**src/rtl/dsweep_pkg.sv**
```systemverilog
// Shared definitions for the distributive-law sweep controller: FSM state
// encoding and the width helpers derived from the operand width W.
package dsweep_pkg;

    localparam logic [1:0] ST_IDLE  = 2'd0;
    localparam logic [1:0] ST_RUN   = 2'd1;
    localparam logic [1:0] ST_DRAIN = 2'd2;
    localparam logic [1:0] ST_DONE  = 2'd3;

    // Result width of op1/op2: W-bit by (W+1)-bit product
    function automatic int unsigned res_w(input int unsigned w);
        return 2 * w + 1;
    endfunction

    // Packed {in1,in2,in3} vector width
    function automatic int unsigned vec_w(input int unsigned w);
        return 3 * w;
    endfunction

    // Counter width, wide enough to hold 2^(3W)
    function automatic int unsigned cnt_w(input int unsigned w);
        return 3 * w + 1;
    endfunction

endpackage

```
**src/rtl/distrib_check_core.sv**
```systemverilog
// Combinational distributive-law checker:
//   op1 = in1*(in2+in3), op2 = in1*in2 + in1*in3 (op2[0] optionally flipped),
//   z   = (op1 == op2).
module distrib_check_core
    import dsweep_pkg::*;
#(
    parameter int unsigned W = 4
) (
    input  logic [W-1:0] in1,
    input  logic [W-1:0] in2,
    input  logic [W-1:0] in3,
    input  logic         flip,
    output logic [2*W:0] op1,
    output logic [2*W:0] op2,
    output logic         z
);

    localparam int unsigned RES_W = res_w(W);

    logic [W:0]       sum;
    logic [RES_W-1:0] in1_x;
    logic [RES_W-1:0] in2_x;
    logic [RES_W-1:0] in3_x;
    logic [RES_W-1:0] sum_x;
    logic [RES_W-1:0] op2_raw;

    // Full-width arithmetic for both sides of the identity
    always_comb begin
        sum     = {1'b0, in2} + {1'b0, in3};
        in1_x   = {{(W + 1){1'b0}}, in1};
        in2_x   = {{(W + 1){1'b0}}, in2};
        in3_x   = {{(W + 1){1'b0}}, in3};
        sum_x   = {{W{1'b0}}, sum};
        op1     = in1_x * sum_x;
        op2_raw = (in1_x * in2_x) + (in1_x * in3_x);
        op2     = op2_raw ^ {{(RES_W - 1){1'b0}}, flip};
        z       = (op1 == op2);
    end

endmodule

```
**src/rtl/distributive_sweep_ctrl.sv**
```systemverilog
// Sweep sequencer: walks every {in1,in2,in3} vector through the checker core,
// one per clock, registers the result into S1 and accumulates counts and the
// first failing vector. Reports busy/done/pass to the harness.
module distributive_sweep_ctrl
    import dsweep_pkg::*;
#(
    parameter int unsigned W = 4
) (
    input  logic           clk,
    input  logic           rst,
    input  logic           start,
    input  logic           abort,
    input  logic           inject_en,
    input  logic [3*W-1:0] inject_vec,
    output logic           busy,
    output logic           done,
    output logic           pass,
    output logic [3*W:0]   checked_count,
    output logic [3*W:0]   mismatch_count,
    output logic           first_fail_valid,
    output logic [3*W-1:0] first_fail_vec,
    output logic [2*W:0]   fail_op1,
    output logic [2*W:0]   fail_op2
);

    localparam int unsigned RES_W = res_w(W);
    localparam int unsigned VEC_W = vec_w(W);
    localparam int unsigned CNT_W = cnt_w(W);

    logic [1:0]       state_q,     state_d;
    logic [VEC_W-1:0] vec_q,       vec_d;
    logic             s1_valid_q,  s1_valid_d;
    logic             s1_z_q,      s1_z_d;
    logic [VEC_W-1:0] s1_vec_q,    s1_vec_d;
    logic [RES_W-1:0] s1_op1_q,    s1_op1_d;
    logic [RES_W-1:0] s1_op2_q,    s1_op2_d;
    logic [CNT_W-1:0] checked_q,   checked_d;
    logic [CNT_W-1:0] mismatch_q,  mismatch_d;
    logic             ff_valid_q,  ff_valid_d;
    logic [VEC_W-1:0] ff_vec_q,    ff_vec_d;
    logic [RES_W-1:0] ff_op1_q,    ff_op1_d;
    logic [RES_W-1:0] ff_op2_q,    ff_op2_d;
    logic             done_q,      done_d;

    logic             core_flip;
    logic [RES_W-1:0] core_op1;
    logic [RES_W-1:0] core_op2;
    logic             core_z;

    assign core_flip = inject_en && (vec_q == inject_vec);

    distrib_check_core #(
        .W (W)
    ) u_core (
        .in1  (vec_q[3*W-1:2*W]),
        .in2  (vec_q[2*W-1:W]),
        .in3  (vec_q[W-1:0]),
        .flip (core_flip),
        .op1  (core_op1),
        .op2  (core_op2),
        .z    (core_z)
    );

    // Next-state: FSM, vector issue into S1, and accumulation of S1 results
    always_comb begin
        state_d    = state_q;
        vec_d      = vec_q;
        s1_valid_d = 1'b0;
        s1_z_d     = s1_z_q;
        s1_vec_d   = s1_vec_q;
        s1_op1_d   = s1_op1_q;
        s1_op2_d   = s1_op2_q;
        checked_d  = checked_q;
        mismatch_d = mismatch_q;
        ff_valid_d = ff_valid_q;
        ff_vec_d   = ff_vec_q;
        ff_op1_d   = ff_op1_q;
        ff_op2_d   = ff_op2_q;
        done_d     = done_q;

        // S1 holds a result only in RUN/DRAIN; abort drops it unaccumulated
        if (s1_valid_q && !abort) begin
            checked_d = checked_q + CNT_W'(1);
            if (!s1_z_q) begin
                mismatch_d = mismatch_q + CNT_W'(1);
                if (!ff_valid_q) begin
                    ff_valid_d = 1'b1;
                    ff_vec_d   = s1_vec_q;
                    ff_op1_d   = s1_op1_q;
                    ff_op2_d   = s1_op2_q;
                end
            end
        end

        case (state_q)
            ST_IDLE, ST_DONE: begin
                if (start && !abort) begin
                    state_d    = ST_RUN;
                    vec_d      = '0;
                    checked_d  = '0;
                    mismatch_d = '0;
                    ff_valid_d = 1'b0;
                    ff_vec_d   = '0;
                    ff_op1_d   = '0;
                    ff_op2_d   = '0;
                    done_d     = 1'b0;
                end else if (state_q == ST_DONE) begin
                    // done rises one edge after entering DONE
                    done_d = 1'b1;
                end
            end
            ST_RUN: begin
                if (abort) begin
                    state_d = ST_IDLE;
                end else begin
                    s1_valid_d = 1'b1;
                    s1_z_d     = core_z;
                    s1_vec_d   = vec_q;
                    s1_op1_d   = core_op1;
                    s1_op2_d   = core_op2;
                    if (vec_q == '1) begin
                        state_d = ST_DRAIN;
                    end else begin
                        vec_d = vec_q + VEC_W'(1);
                    end
                end
            end
            default: begin
                state_d = abort ? ST_IDLE : ST_DONE;
            end
        endcase
    end

    // State registers with synchronous active-high reset
    always_ff @(posedge clk) begin
        if (rst) begin
            state_q    <= ST_IDLE;
            vec_q      <= '0;
            s1_valid_q <= 1'b0;
            s1_z_q     <= 1'b0;
            s1_vec_q   <= '0;
            s1_op1_q   <= '0;
            s1_op2_q   <= '0;
            checked_q  <= '0;
            mismatch_q <= '0;
            ff_valid_q <= 1'b0;
            ff_vec_q   <= '0;
            ff_op1_q   <= '0;
            ff_op2_q   <= '0;
            done_q     <= 1'b0;
        end else begin
            state_q    <= state_d;
            vec_q      <= vec_d;
            s1_valid_q <= s1_valid_d;
            s1_z_q     <= s1_z_d;
            s1_vec_q   <= s1_vec_d;
            s1_op1_q   <= s1_op1_d;
            s1_op2_q   <= s1_op2_d;
            checked_q  <= checked_d;
            mismatch_q <= mismatch_d;
            ff_valid_q <= ff_valid_d;
            ff_vec_q   <= ff_vec_d;
            ff_op1_q   <= ff_op1_d;
            ff_op2_q   <= ff_op2_d;
            done_q     <= done_d;
        end
    end

    // busy also spans the single DONE cycle before done is raised
    assign busy             = (state_q == ST_RUN) || (state_q == ST_DRAIN) ||
                              ((state_q == ST_DONE) && !done_q);
    assign done             = done_q;
    assign pass             = done_q && (mismatch_q == '0);
    assign checked_count    = checked_q;
    assign mismatch_count   = mismatch_q;
    assign first_fail_valid = ff_valid_q;
    assign first_fail_vec   = ff_vec_q;
    assign fail_op1         = ff_op1_q;
    assign fail_op2         = ff_op2_q;

endmodule

```
**config.mk**
```make
export PLATFORM = asap7
export DESIGN_NAME = distributive_sweep_ctrl
export DESIGN_NICKNAME = d
export VERILOG_FILES = /design/src/rtl/dsweep_pkg.sv /design/src/rtl/distrib_check_core.sv /design/src/rtl/distributive_sweep_ctrl.sv
export SDC_FILE = /design/constraint.sdc
export NUM_CORES = 1
export LEC_CHECK = 0
export BUFFER_PORTS_ARGS = -buffer_cell BUFx2_ASAP7_75t_R
export CORE_MARGIN = 1.5
export CORE_UTILIZATION = 50
export CORNER = BC
export DETAILED_ROUTE_END_ITERATION = 12
export GPL_TIMING_DRIVEN = 0
export PLACE_DENSITY = 0.72
export SKIP_LAST_GASP = 1
export SYNTH_ARGS = -nofsm -noshare
export SYNTH_HDL_FRONTEND = slang
export SYNTH_SLANG_ARGS = --single-unit
```
**constraint.sdc**
```tcl
# times in ps, capacitances in fF
create_clock -name clk -period 1420 [get_ports clk]
set_input_delay 142 -clock clk [delete_from_list [all_inputs] [get_ports clk]]
set_output_delay 142 -clock clk [all_outputs]
set_load 3 [all_outputs]
```
==> metrics.txt, run 1 <==
required time at the worst-slack endpoint=around 1500 ps; highest ir drop seen on vdd=870 uV; Clk pin slew, worst setup/hold paths=~22 ps; number of placement rows=43; number of I/O pins=77; DR DRC count=0; critical path fanouts, max=10; GR Overflow Total=0; routed vias/inst=roughly 6.6; combinational group share of total power=8.7%; maximum number of pins on one net before global-route repair=17; sw power=approximately 0.048 mW; number of pins exceeding their max-slew limit in the final report=0; share of post-route cells with drive strength above 1=a little under two fifths; final number of hold-violating endpoints=0; commonest non-fill, non-tap cell in the layout=BUFx2_ASAP7_75t_R; unrepaired setup endpoints after global routing=no; fillcell total=about 750; width of the die=15.0 um; Setup WS post-layout=around 930 ps; setup skew after layout=4.15 ps; commonest register cell after synthesis=DFFHQNx1_ASAP7_75t_R; post-detail-place hpwl=approximately 1000 um; synthesized instance count=around 570; maximum achievable frequency=2.03 GHz; slew at the pin closest to its max-slew limit=111 ps; Netlist Area Pre-Place=about 70 um2; vias after detailed routing=roughly 4900; weighted congestion reported at the end of routability-driven placement=between 0.5 and 0.6; drt first pass iters=3; vias in the first global route=~4800; vertical die dimension=around 15 um; Antenna diodes=0; Inserted Clock Buffers=9; Root Driver=BUFx4_ASAP7_75t_R; Pwr Total=between 0.2 and 0.25 mW; relative contribution of the clock network to total power=39.0%; count of cells along the worst hold path=1; Clock H-tree levels=3; minimum setup slack after placement=between 900 and 1000 ps; critical path startpoint category=flip-flop; Setup TNS=0 ps; switching fraction of total power=a little under a quarter; initial standard-cell utilization of the core=51.9%; synthesized netlist net count=approximately 590; Iteration-0 DRC Markers=approximately 130; number of maximum-capacitance violations=0; commonest cells after routing, fill and taps aside=BUFx2_ASAP7_75t_R, DFFHQNx1_ASAP7_75t_R, INVx1_ASAP7_75t_R; Data arrival, critical path=approximately 540 ps; Final Core Density=about three fifths; pwr/cell area=around 2500 mW/mm2; number of buffers inserted by hold repair at cts=0; clk sinks=96; area added between synthesis and finish=14.5%; run status=finished, final reports clean; number of synthesized register bits=96; proportion of synthesized chip area in sequential cells=roughly two fifths; internal power summed over all cells=0.154 mW; final net count=approximately 680; Final Cycle Share=34.7%; PortBufs=between 70 and 80; ANT nets after route=0; total global-route track usage=under 10%; wire length per cell=approximately 1.8 um; final-report setup violation count=0; Gates resized, CTS repair=0; number of buffers inserted by post-CTS setup repair=0; core outline area=139 um2; clock tree from TritonCTS=built; Post-synth ARST share=0%; kind of path behind the tightest hold check=reg2reg; global-route wire length before repair=approximately 2200 um; cell depth of the worst flop-to-flop path=17; maximum buffer depth of the clock tree=2; source-to-sink clock delay at the later pin of the worst-skew pair=50 ps; CP Class=reg2reg; WL final=about 1300 um; Die Outline Area=~220 um2; number of synthesis warnings=1; Static Leak=around 54 nW; post-layout min period=just under 500 ps; portion of total power attributed to sequential cells=52.3%; worst max-slew margin expressed relative to the limit=between 60% and 70%; post-synth cell types=36; endpoint kind of the worst setup timing path=flip-flop; syn avg cell area=roughly 0.13 um2
Yosys cell counts, types with 15 or more instances:
cell type / instances / area, um2
AND3x1_ASAP7_75t_R: 28 / 2.45
OR2x2_ASAP7_75t_R: 19 / 1.66
NAND2x1_ASAP7_75t_R: 63 / 5.51
AO21x1_ASAP7_75t_R: 21 / 1.84
AND2x2_ASAP7_75t_R: 16 / 1.40
XNOR2x2_ASAP7_75t_R: 16 / 2.57
AOI21x1_ASAP7_75t_R: 25 / 2.92
OR3x1_ASAP7_75t_R: 24 / 2.10
INVx1_ASAP7_75t_R: 89 / 3.89
OA211x2_ASAP7_75t_R: 45 / 5.25
DFFHQNx1_ASAP7_75t_R: 96 / 28.0
NOR2x1_ASAP7_75t_R: 15 / 1.31
BUFx2_ASAP7_75t_R: 30 / 2.19
through the flow:
step	cells	cell area (um2)	hold slack (ps)
global route	742	82.3	37.9
floorplan	565	71.9	35.2
finish	742	82.3	36.3
CTS	742	82.3	36.4
global placement	726	79.8	36.0
detailed placement	726	79.8	36.4
state kept, by name, summed over array words and instances, names as in the netlist:
register,flops
checked_count,13
mismatch_count,13
first_fail_vec,12
s1_vec_q,12
vec_q,12
fail_op1,9
fail_op2,9
s1_op1_q,9
state_q,2
done,1
first_fail_valid,1
s1_op2_q,1
s1_valid_q,1
s1_z_q,1
worst paths after layout:
path,from,endpoint,slack (ps)
min,fail_op2[7],fail_op2[7],36
max reg2reg,vec_q[0],s1_op1_q[7],927
max,vec_q[0],s1_op1_q[7],927
min reg2reg,fail_op2[7],fail_op2[7],36
critical path, stage by stage, from the launching register on:
cell                  delay [ps]
DFFHQNx1_ASAP7_75t_R          43
BUFx3_ASAP7_75t_R             23
OR2x2_ASAP7_75t_R             22
MAJx2_ASAP7_75t_R             21
MAJx2_ASAP7_75t_R             20
INVx1_ASAP7_75t_R              9
FAx1_ASAP7_75t_R              30
BUFx2_ASAP7_75t_R             27
NOR2x1_ASAP7_75t_R            16
XNOR2x2_ASAP7_75t_R           24
XNOR2x2_ASAP7_75t_R           27
FAx1_ASAP7_75t_R              80
AOI211x1_ASAP7_75t_R          22
OA211x2_ASAP7_75t_R           35
OA211x2_ASAP7_75t_R           24
OR3x1_ASAP7_75t_R             26
OAI21x1_ASAP7_75t_R           11
AND4x1_ASAP7_75t_R            22
logic make-up after synthesis:
group                    count (synthesis)  synth area share [%]
flip-flops                              96                  39.0
buffers and inverters                  122                  8.91
AO/OA/AOI/OAI                          120                  19.4
adder cells (fa/ha/maj)                 12                  3.10
AND/OR/NAND/NOR                        188                  23.6
XOR/XNOR                                27                  6.05
power by group through the flow:
stage	combinational [mW]	clock (mW)	sequential [mW]
global placement	0.0174	0	0.110
floorplan	0.0141	0	0.110
global route	0.0184	0.0822	0.106
CTS	0.0177	0.0796	0.106
detailed placement	0.0176	0	0.110
finish	0.0176	0.0790	0.106
final cells by class:
cell class	instances	area, um2	area share, %
plain buffers	33	2.51	3.05
clock buffers	13	2.14	2.60
clock inverters	3	0.292	0.354
inverters	89	3.89	4.73
multi-input cells	347	37.5	45.5
flip-flops and latches	96	28.0	34.0
well taps	86	2.51	3.05
repair buffers	75	5.47	6.65
per-layer routing:
layer / wire length (um) / vias to the layer above / part of all wire [%] / global-route usage (%)
M4: 96 / 47 / 7.3 / 2.35
M3: 644 / 222 / 49 / 14.7
M5: 32 / 0 / 2.4 / 2.09
M2: 548 / 2637 / 41 / 15.9
M6: 0 / 0 / 0 / 0
M1: - / 2015 / - / -
M7: 0 / - / 0 / 0
(Power assumes the default switching activity.)
==> run 2, diff against run 1 <==
--- a/config.mk
+++ b/config.mk
@@ -5,6 +5,7 @@
 export SDC_FILE = /design/constraint.sdc
 export NUM_CORES = 1
 export LEC_CHECK = 0
+export ABC_AREA = 1
 export BUFFER_PORTS_ARGS = -buffer_cell BUFx2_ASAP7_75t_R
 export CORE_MARGIN = 1.5
 export CORE_UTILIZATION = 50
==> constraint.sdc (replaced) <==
# times in ps, capacitances in fF
create_clock -name clk -period 480 [get_ports clk]
set_input_delay 48 -clock clk [delete_from_list [all_inputs] [get_ports clk]]
set_output_delay 48 -clock clk [all_outputs]
set_load 3 [all_outputs]
==> run 2 against run 1 <==
Register-to-register slack got worse by 880 ps. Non-clock buffer count rose by 2. Synthesized cell count rose by 14%. Area after synthesis rose by 8.9%. Critical endpoint is now s1_op1_q[5]. Largest power group unchanged. Highest routed layer unchanged.
==> metrics.txt, run 2 <==
run status=finished, final reports clean (unchanged); setup skew after layout=3.75 ps (was 4.15 ps); Antenna diodes=0 (unchanged); post-synth cell types=39 (was 36); number of maximum-capacitance violations=0 (unchanged); Post-synth ARST share=0% (unchanged); maximum buffer depth of the clock tree=2 (unchanged); Storage cell area=28.0 um2 (unchanged); vias in the first global route=5130 (was 4756); required time at the worst-slack endpoint=519 ps (was 1462 ps); number of buffers inserted by post-CTS setup repair=0 (unchanged); DR DRC count=0 (unchanged); hold slack=24.6 ps (was 36.3 ps); global-route wire length before repair=2410 um (was 2180 um); width of the die=15.5 um (was 15.0 um); total global-route track usage=7.58% (was 7.23%); synthesized netlist net count=669 (was 591); PortBufs=76 (was 75); Pwr Total=0.636 mW (was 0.203 mW); proportion of synthesized chip area in sequential cells=35.8% (was 39.0%); pwr/cell area=7130 mW/mm2 (was 2460 mW/mm2); area added between synthesis and finish=14.0% (was 14.5%); number of buffers inserted by hold repair at cts=0 (unchanged); worst max-slew margin expressed relative to the limit=71.4% (was 65.4%); number of I/O pins=77 (unchanged); Setup TNS=0 ps (unchanged); wire length per cell=1.80 um (was 1.78 um); library cell appearing most often on the critical path=FAx1_ASAP7_75t_R; most used standard cell by instance count after synthesis=INVx1_ASAP7_75t_R (was DFFHQNx1_ASAP7_75t_R); slack of the worst reg-to-reg path=43 ps (was 927 ps); post-detailed-placement cell area=86.4 um2 (was 79.8 um2); ANT nets after route=0 (unchanged); post-layout min period=437 ps (was 493 ps); critical path startpoint category=flip-flop (unchanged); Multi-input gate area=42.4 um2 (was 37.5 um2); number of placement rows=45 (was 43); Gates resized, CTS repair=0 (unchanged); highest ir drop seen on vdd=1920 uV (was 870 uV); synthesized instance count=643 (was 565); count of cells along the worst hold path=3 (was 1); number of synthesized register bits=96 (unchanged); initial standard-cell utilization of the core=51.6% (was 51.9%); Netlist Area Pre-Place=78.3 um2 (was 71.9 um2); endpoint of the most critical register-to-register path=s1_op1_q[5] (was s1_op1_q[7]); Clk pin slew, worst setup/hold paths=22 ps (about the same); cell type with the largest total area after synthesis=DFFHQNx1_ASAP7_75t_R (unchanged); destination of the worst hold path=state_q[0] (was fail_op2[7]); Static Leak=59.6 nW (was 54.2 nW); fillcell total=801 (was 746); post-detail-place hpwl=1210 um (was 1050 um); final net count=758 (was 677); GR Overflow Total=0 (unchanged); source of the critical timing path=vec_q[4] (was vec_q[0]); vias after detailed routing=5374 (was 4921); Iteration-0 DRC Markers=90 (was 125); share of post-route cells with drive strength above 1=34.9% (was 37.5%); combined buffer and inverter count along the critical path=3 (unchanged); Root Driver=BUFx4_ASAP7_75t_R (unchanged); Setup WS post-layout=42.9 ps (was 927 ps); slew at the pin closest to its max-slew limit=91.4 ps (was 111 ps); clock tree from TritonCTS=built (unchanged); synth cell count leaders=INVx1_ASAP7_75t_R, DFFHQNx1_ASAP7_75t_R, NOR2x1_ASAP7_75t_R, NAND2x1_ASAP7_75t_R, OA21x2_ASAP7_75t_R (was DFFHQNx1_ASAP7_75t_R, INVx1_ASAP7_75t_R, NAND2x1_ASAP7_75t_R, OA211x2_ASAP7_75t_R, BUFx2_ASAP7_75t_R); core outline area=152 um2 (was 139 um2); endpoint kind of the worst setup timing path=flip-flop (unchanged); routed vias/inst=6.50 (was 6.63); Final Cell Area=89.2 um2 (was 82.3 um2); top post-synthesis cells by area=DFFHQNx1_ASAP7_75t_R, NOR2x1_ASAP7_75t_R, OA21x2_ASAP7_75t_R (was DFFHQNx1_ASAP7_75t_R, NAND2x1_ASAP7_75t_R, OA211x2_ASAP7_75t_R); minimum setup slack after placement=11.0 ps (was 926 ps); final number of hold-violating endpoints=0 (unchanged); Data arrival, critical path=476 ps (was 535 ps); Final Core Density=58.9% (was 59.4%); maximum number of pins on one net before global-route repair=16 (was 17); CP cell instances=INVx1 > NAND2x1 > FAx1 > INVx1 > NOR2x1 > FAx1 > INVx1 > FAx1 > OR2x2 > FAx1 > FAx1 > AO21x1 > AOI21x1 (was BUFx3 > OR2x2 > MAJx2 > MAJx2 > INVx1 > FAx1 > BUFx2 > NOR2x1 > XNOR2x2 > XNOR2x2 > FAx1 > AOI211x1 > OA211x2 > OA211x2 > OR3x1 > OAI21x1 > AND4x1); placed cell count=809 (was 726); Synth top area share=35.8% (was 39.0%); CP Class=reg2reg (unchanged); Clock H-tree levels=3 (unchanged); cell class contributing the biggest share of worst-path delay=adder cells (unchanged); launching point of the worst reg2reg path=vec_q[4] (was vec_q[0]); commonest cells after routing, fill and taps aside=INVx1_ASAP7_75t_R, BUFx2_ASAP7_75t_R, DFFHQNx1_ASAP7_75t_R (was BUFx2_ASAP7_75t_R, DFFHQNx1_ASAP7_75t_R, INVx1_ASAP7_75t_R); source-to-sink clock delay at the later pin of the worst-skew pair=50 ps (about the same); Worst Min Path Start=abort (was fail_op2[7]); filler-free cell count of the finished design=827 (was 742); Inserted Clock Buffers=9 (unchanged); drt first pass iters=4 (was 3); Final Cycle Share=91.1% (was 34.7%); weighted congestion reported at the end of routability-driven placement=0.554 (was 0.529); clk sinks=96 (unchanged); cell depth of the worst flop-to-flop path=13 (was 17); number of pins exceeding their max-slew limit in the final report=0 (unchanged); Die Outline Area=241 um2 (was 225 um2); commonest register cell after synthesis=DFFHQNx1_ASAP7_75t_R (unchanged); vertical die dimension=15.5 um (was 15.0 um); commonest non-fill, non-tap cell in the layout=INVx1_ASAP7_75t_R (was BUFx2_ASAP7_75t_R); final-report setup violation count=0 (unchanged); syn avg cell area=0.122 um2 (was 0.127 um2); number of synthesis warnings=1 (unchanged); maximum achievable frequency=2.29 GHz (was 2.03 GHz); critical path fanouts, max=5 (was 10); max incr delay on CP=68 ps (was 80 ps); kind of path behind the tightest hold check=in2reg (was reg2reg); master of the slowest instance on the critical path=FAx1_ASAP7_75t_R (unchanged); WL final=1490 um (was 1320 um); unrepaired setup endpoints after global routing=no (unchanged)
==> run 2: layout make-up <==
class                   instances  area share (%)
well taps                      90            2.94
plain buffers                  32            3.12
repair buffers                 78            6.41
flip-flops and latches         96            31.4
inverters                     113            5.64
clock buffers                  15            2.84
clock inverters                 1          0.0817
multi-input cells             402            47.6
==> run 2: layer usage <==
metal | vias up | wire [um] | track usage [%]
M7 | - | 0 | 0
M1 | 2204 | - | -
M2 | 2875 | 637 | 17.5
M4 | 61 | 89 | 2.04
M6 | 0 | 0 | 0
M5 | 0 | 50 | 2.39
M3 | 234 | 715 | 14.9
==> run 2: cell families after synthesis <==
family | after synthesis | share of synthesized area [%]
DFF | 96 | 35.8
AOI/OAI and AO/OA | 155 | 21.3
and+or+nand+nor | 212 | 25.3
buffers and inverters | 145 | 9.99
adders and majority gates | 12 | 2.85
xor gates and xnor gates | 23 | 4.71
==> run 2: worst reg2reg max path, delay by kind of cell, from the launching register on <==
kind | cells | stage delay [ps]
buffers and inverters | 3 | 67
flip-flops | 1 | 53
adder cells (fa/ha/maj) | 5 | 217
AND/OR/NAND/NOR | 3 | 59
AO/OA/AOI/OAI | 2 | 30
==> run 2: report_power, final <==
group / internal, mW / switching [mW] / total, mW
clock: 0.141 / 0.105 / 0.246
combinational: 0.0301 / 0.0435 / 0.0736
sequential: 0.312 / 0.00479 / 0.317
==> run 2: worst max path at each step <==
stage	endpoint	slack [ps]	cells past startpoint
final	s1_op1_q[5]	43	13
after global routing	s1_op1_q[5]	22	13
after CTS	s1_op1_q[5]	9	12
after detailed placement	s1_op1_q[5]	11	12
after global placement	s1_op1_q[5]	18	12
after floorplan	s1_op1_q[6]	54	12
==> run 3, diff against run 2 <==
--- a/config.mk
+++ b/config.mk
@@ -8,11 +8,11 @@
 export ABC_AREA = 1
 export BUFFER_PORTS_ARGS = -buffer_cell BUFx2_ASAP7_75t_R
 export CORE_MARGIN = 1.5
-export CORE_UTILIZATION = 50
+export CORE_UTILIZATION = 25
 export CORNER = BC
 export DETAILED_ROUTE_END_ITERATION = 12
 export GPL_TIMING_DRIVEN = 0
-export PLACE_DENSITY = 0.72
+export PLACE_DENSITY = 0.54
 export SKIP_LAST_GASP = 1
 export SYNTH_ARGS = -nofsm -noshare
 export SYNTH_HDL_FRONTEND = slang
==> run 3 against run 2 <==
Design area increased by 1.4%. Hold slack got worse by 2.2 ps. Combinational power about the same. Fmax decreased by 1.1%. Setup slack got worse by 5.0 ps. Sequential cell count unchanged. Die area increased by 78%. Non-clock buffer count increased by 1. Clock power decreased by 11%. Utilization decreased by 30 points. Sequential share of layout area decreased by 0.43 points. Largest power group unchanged. Highest routed layer unchanged.
==> metrics.txt, run 3 (synthesis results as in run 2) <==
run status=finished, final reports clean (unchanged); Die Outline Area=428 um2 (was 241 um2); drt first pass iters=4 (unchanged); global-route wire length before repair=2570 um (was 2410 um); vertical die dimension=20.7 um (was 15.5 um); commonest cells after routing, fill and taps aside=INVx1_ASAP7_75t_R, BUFx2_ASAP7_75t_R, DFFHQNx1_ASAP7_75t_R (unchanged); number of I/O pins=77 (unchanged); Root Driver=BUFx4_ASAP7_75t_R (unchanged); max incr delay on CP=68 ps (about the same); required time at the worst-slack endpoint=521 ps (was 519 ps); DR DRC count=0 (unchanged); library cell appearing most often on the critical path=FAx1_ASAP7_75t_R (unchanged); vias after detailed routing=5247 (was 5374); critical path fanouts, max=5 (unchanged); Final Cell Area=90.4 um2 (was 89.2 um2); endpoint kind of the worst setup timing path=flip-flop (unchanged); post-layout min period=442 ps (was 437 ps); area added between synthesis and finish=15.6% (was 14.0%); CP cell instances=INVx1 > NAND2x1 > FAx1 > INVx1 > NOR2x1 > FAx1 > INVx1 > FAx1 > OR2x2 > FAx1 > FAx1 > AO21x1 > AOI21x1 (unchanged); final number of hold-violating endpoints=0 (unchanged); Clock H-tree levels=3 (unchanged); width of the die=20.7 um (was 15.5 um); Gates resized, CTS repair=0 (unchanged); slew at the pin closest to its max-slew limit=107 ps (was 91.4 ps); post-detailed-placement cell area=87.6 um2 (was 86.4 um2); Pwr Total=0.608 mW (was 0.636 mW); minimum setup slack after placement=7.71 ps (was 11.0 ps); wire length per cell=1.89 um (was 1.80 um); Setup WS post-layout=37.9 ps (was 42.9 ps); total global-route track usage=4.73% (was 7.58%); Data arrival, critical path=483 ps (was 476 ps); post-detail-place hpwl=1340 um (was 1210 um); commonest non-fill, non-tap cell in the layout=INVx1_ASAP7_75t_R (unchanged); pwr/cell area=6720 mW/mm2 (was 7130 mW/mm2); Clk pin slew, worst setup/hold paths=24 ps (was 22 ps); source-to-sink clock delay at the later pin of the worst-skew pair=51 ps (was 50 ps); core outline area=310 um2 (was 152 um2); initial standard-cell utilization of the core=25.3% (was 51.6%); number of placement rows=65 (was 45); worst max-slew margin expressed relative to the limit=66.5% (was 71.4%); number of maximum-capacitance violations=0 (unchanged); CP Class=reg2reg (unchanged); critical path startpoint category=flip-flop (unchanged); WL final=1640 um (was 1490 um); master of the slowest instance on the critical path=FAx1_ASAP7_75t_R (unchanged); fillcell total=1461 (was 801); kind of path behind the tightest hold check=in2reg (unchanged); vias in the first global route=4965 (was 5130); GR Overflow Total=0 (unchanged); Inserted Clock Buffers=9 (unchanged); ANT nets after route=0 (unchanged); cell class contributing the biggest share of worst-path delay=adder cells (unchanged); Setup TNS=0 ps (unchanged); combined buffer and inverter count along the critical path=3 (unchanged); setup skew after layout=3.97 ps (was 3.75 ps); routed vias/inst=6.04 (was 6.50); Iteration-0 DRC Markers=104 (was 90); clock tree from TritonCTS=built (unchanged); final-report setup violation count=0 (unchanged); maximum buffer depth of the clock tree=2 (unchanged); highest ir drop seen on vdd=2600 uV (was 1920 uV); number of pins exceeding their max-slew limit in the final report=0 (unchanged); maximum achievable frequency=2.26 GHz (was 2.29 GHz); final net count=759 (was 758); weighted congestion reported at the end of routability-driven placement=0.545 (was 0.554); Final Cycle Share=92.1% (was 91.1%); maximum number of pins on one net before global-route repair=18 (was 16); PortBufs=76 (unchanged); share of post-route cells with drive strength above 1=35.0% (was 34.9%); Antenna diodes=0 (unchanged); clk sinks=96 (unchanged); unrepaired setup endpoints after global routing=no (unchanged); Static Leak=59.3 nW (was 59.6 nW)
## run 3: worst paths after layout
| check | start | endpoint | slack [ps] | depth (start not counted) |
|---|---|---|---|---|
| max | vec_q[4] | s1_op1_q[5] | 38 | 13 |
| min | abort | state_q[0] | 22 | 3 |
| max reg2reg | vec_q[4] | s1_op1_q[5] | 38 | 13 |
| min reg2reg | s1_op1_q[2] | s1_op1_q[2] | 36 | 1 |
## run 3: layout make-up
type                       count  area, um2  share of cell area, %
inverter                     113       5.03                   5.56
clock buffer                  12       1.71                   1.89
tap                          130       3.79                   4.19
timing repair buffer          79       5.80                   6.42
multi-input combinational    402       42.4                   46.9
buffer                        32       2.78                   3.08
sequential                    96       28.0                   31.0
clock inverter                 4      0.889                  0.983
## run 3: worst register-to-register path, delay by kind of cell, from the launching register on
kind            cells  stage delay (ps)
compound gates      2               30
fa+ha+maj           5              218
buf+inv             3               68
flops               1               55
simple gates        3               61
## run 3: through the flow
stage	std cells	hold WS [ps]	utilization [%]
2_1_floorplan	643	34.7	-
3_3_place_gp	849	35.9	28.3
3_5_place_dp	849	36.1	28.3
4_1_cts	865	20.1	29.1
5_1_grt	868	20.2	29.2
6_report	868	22.4	29.2
## run 3: metal layers
layer	global-route usage, %	vias up	wire, um
M1	-	2206	-
M2	10.7	2794	732
M3	9.20	187	770
M4	1.45	60	86
M5	1.67	0	55
M6	0	0	0
M7	0	-	0
## run 3: power breakdown
| group | internal (mW) | switching (mW) |
|---|---|---|
| logic | 0.0301 | 0.0436 |
| registers | 0.312 | 0.00469 |
| clock network | 0.100 | 0.118 |
## run 3: repair_timing
item	CTS	global route
endpoints found under the setup margin	0	2
hold buffers	0	0
setup buffers	0	3
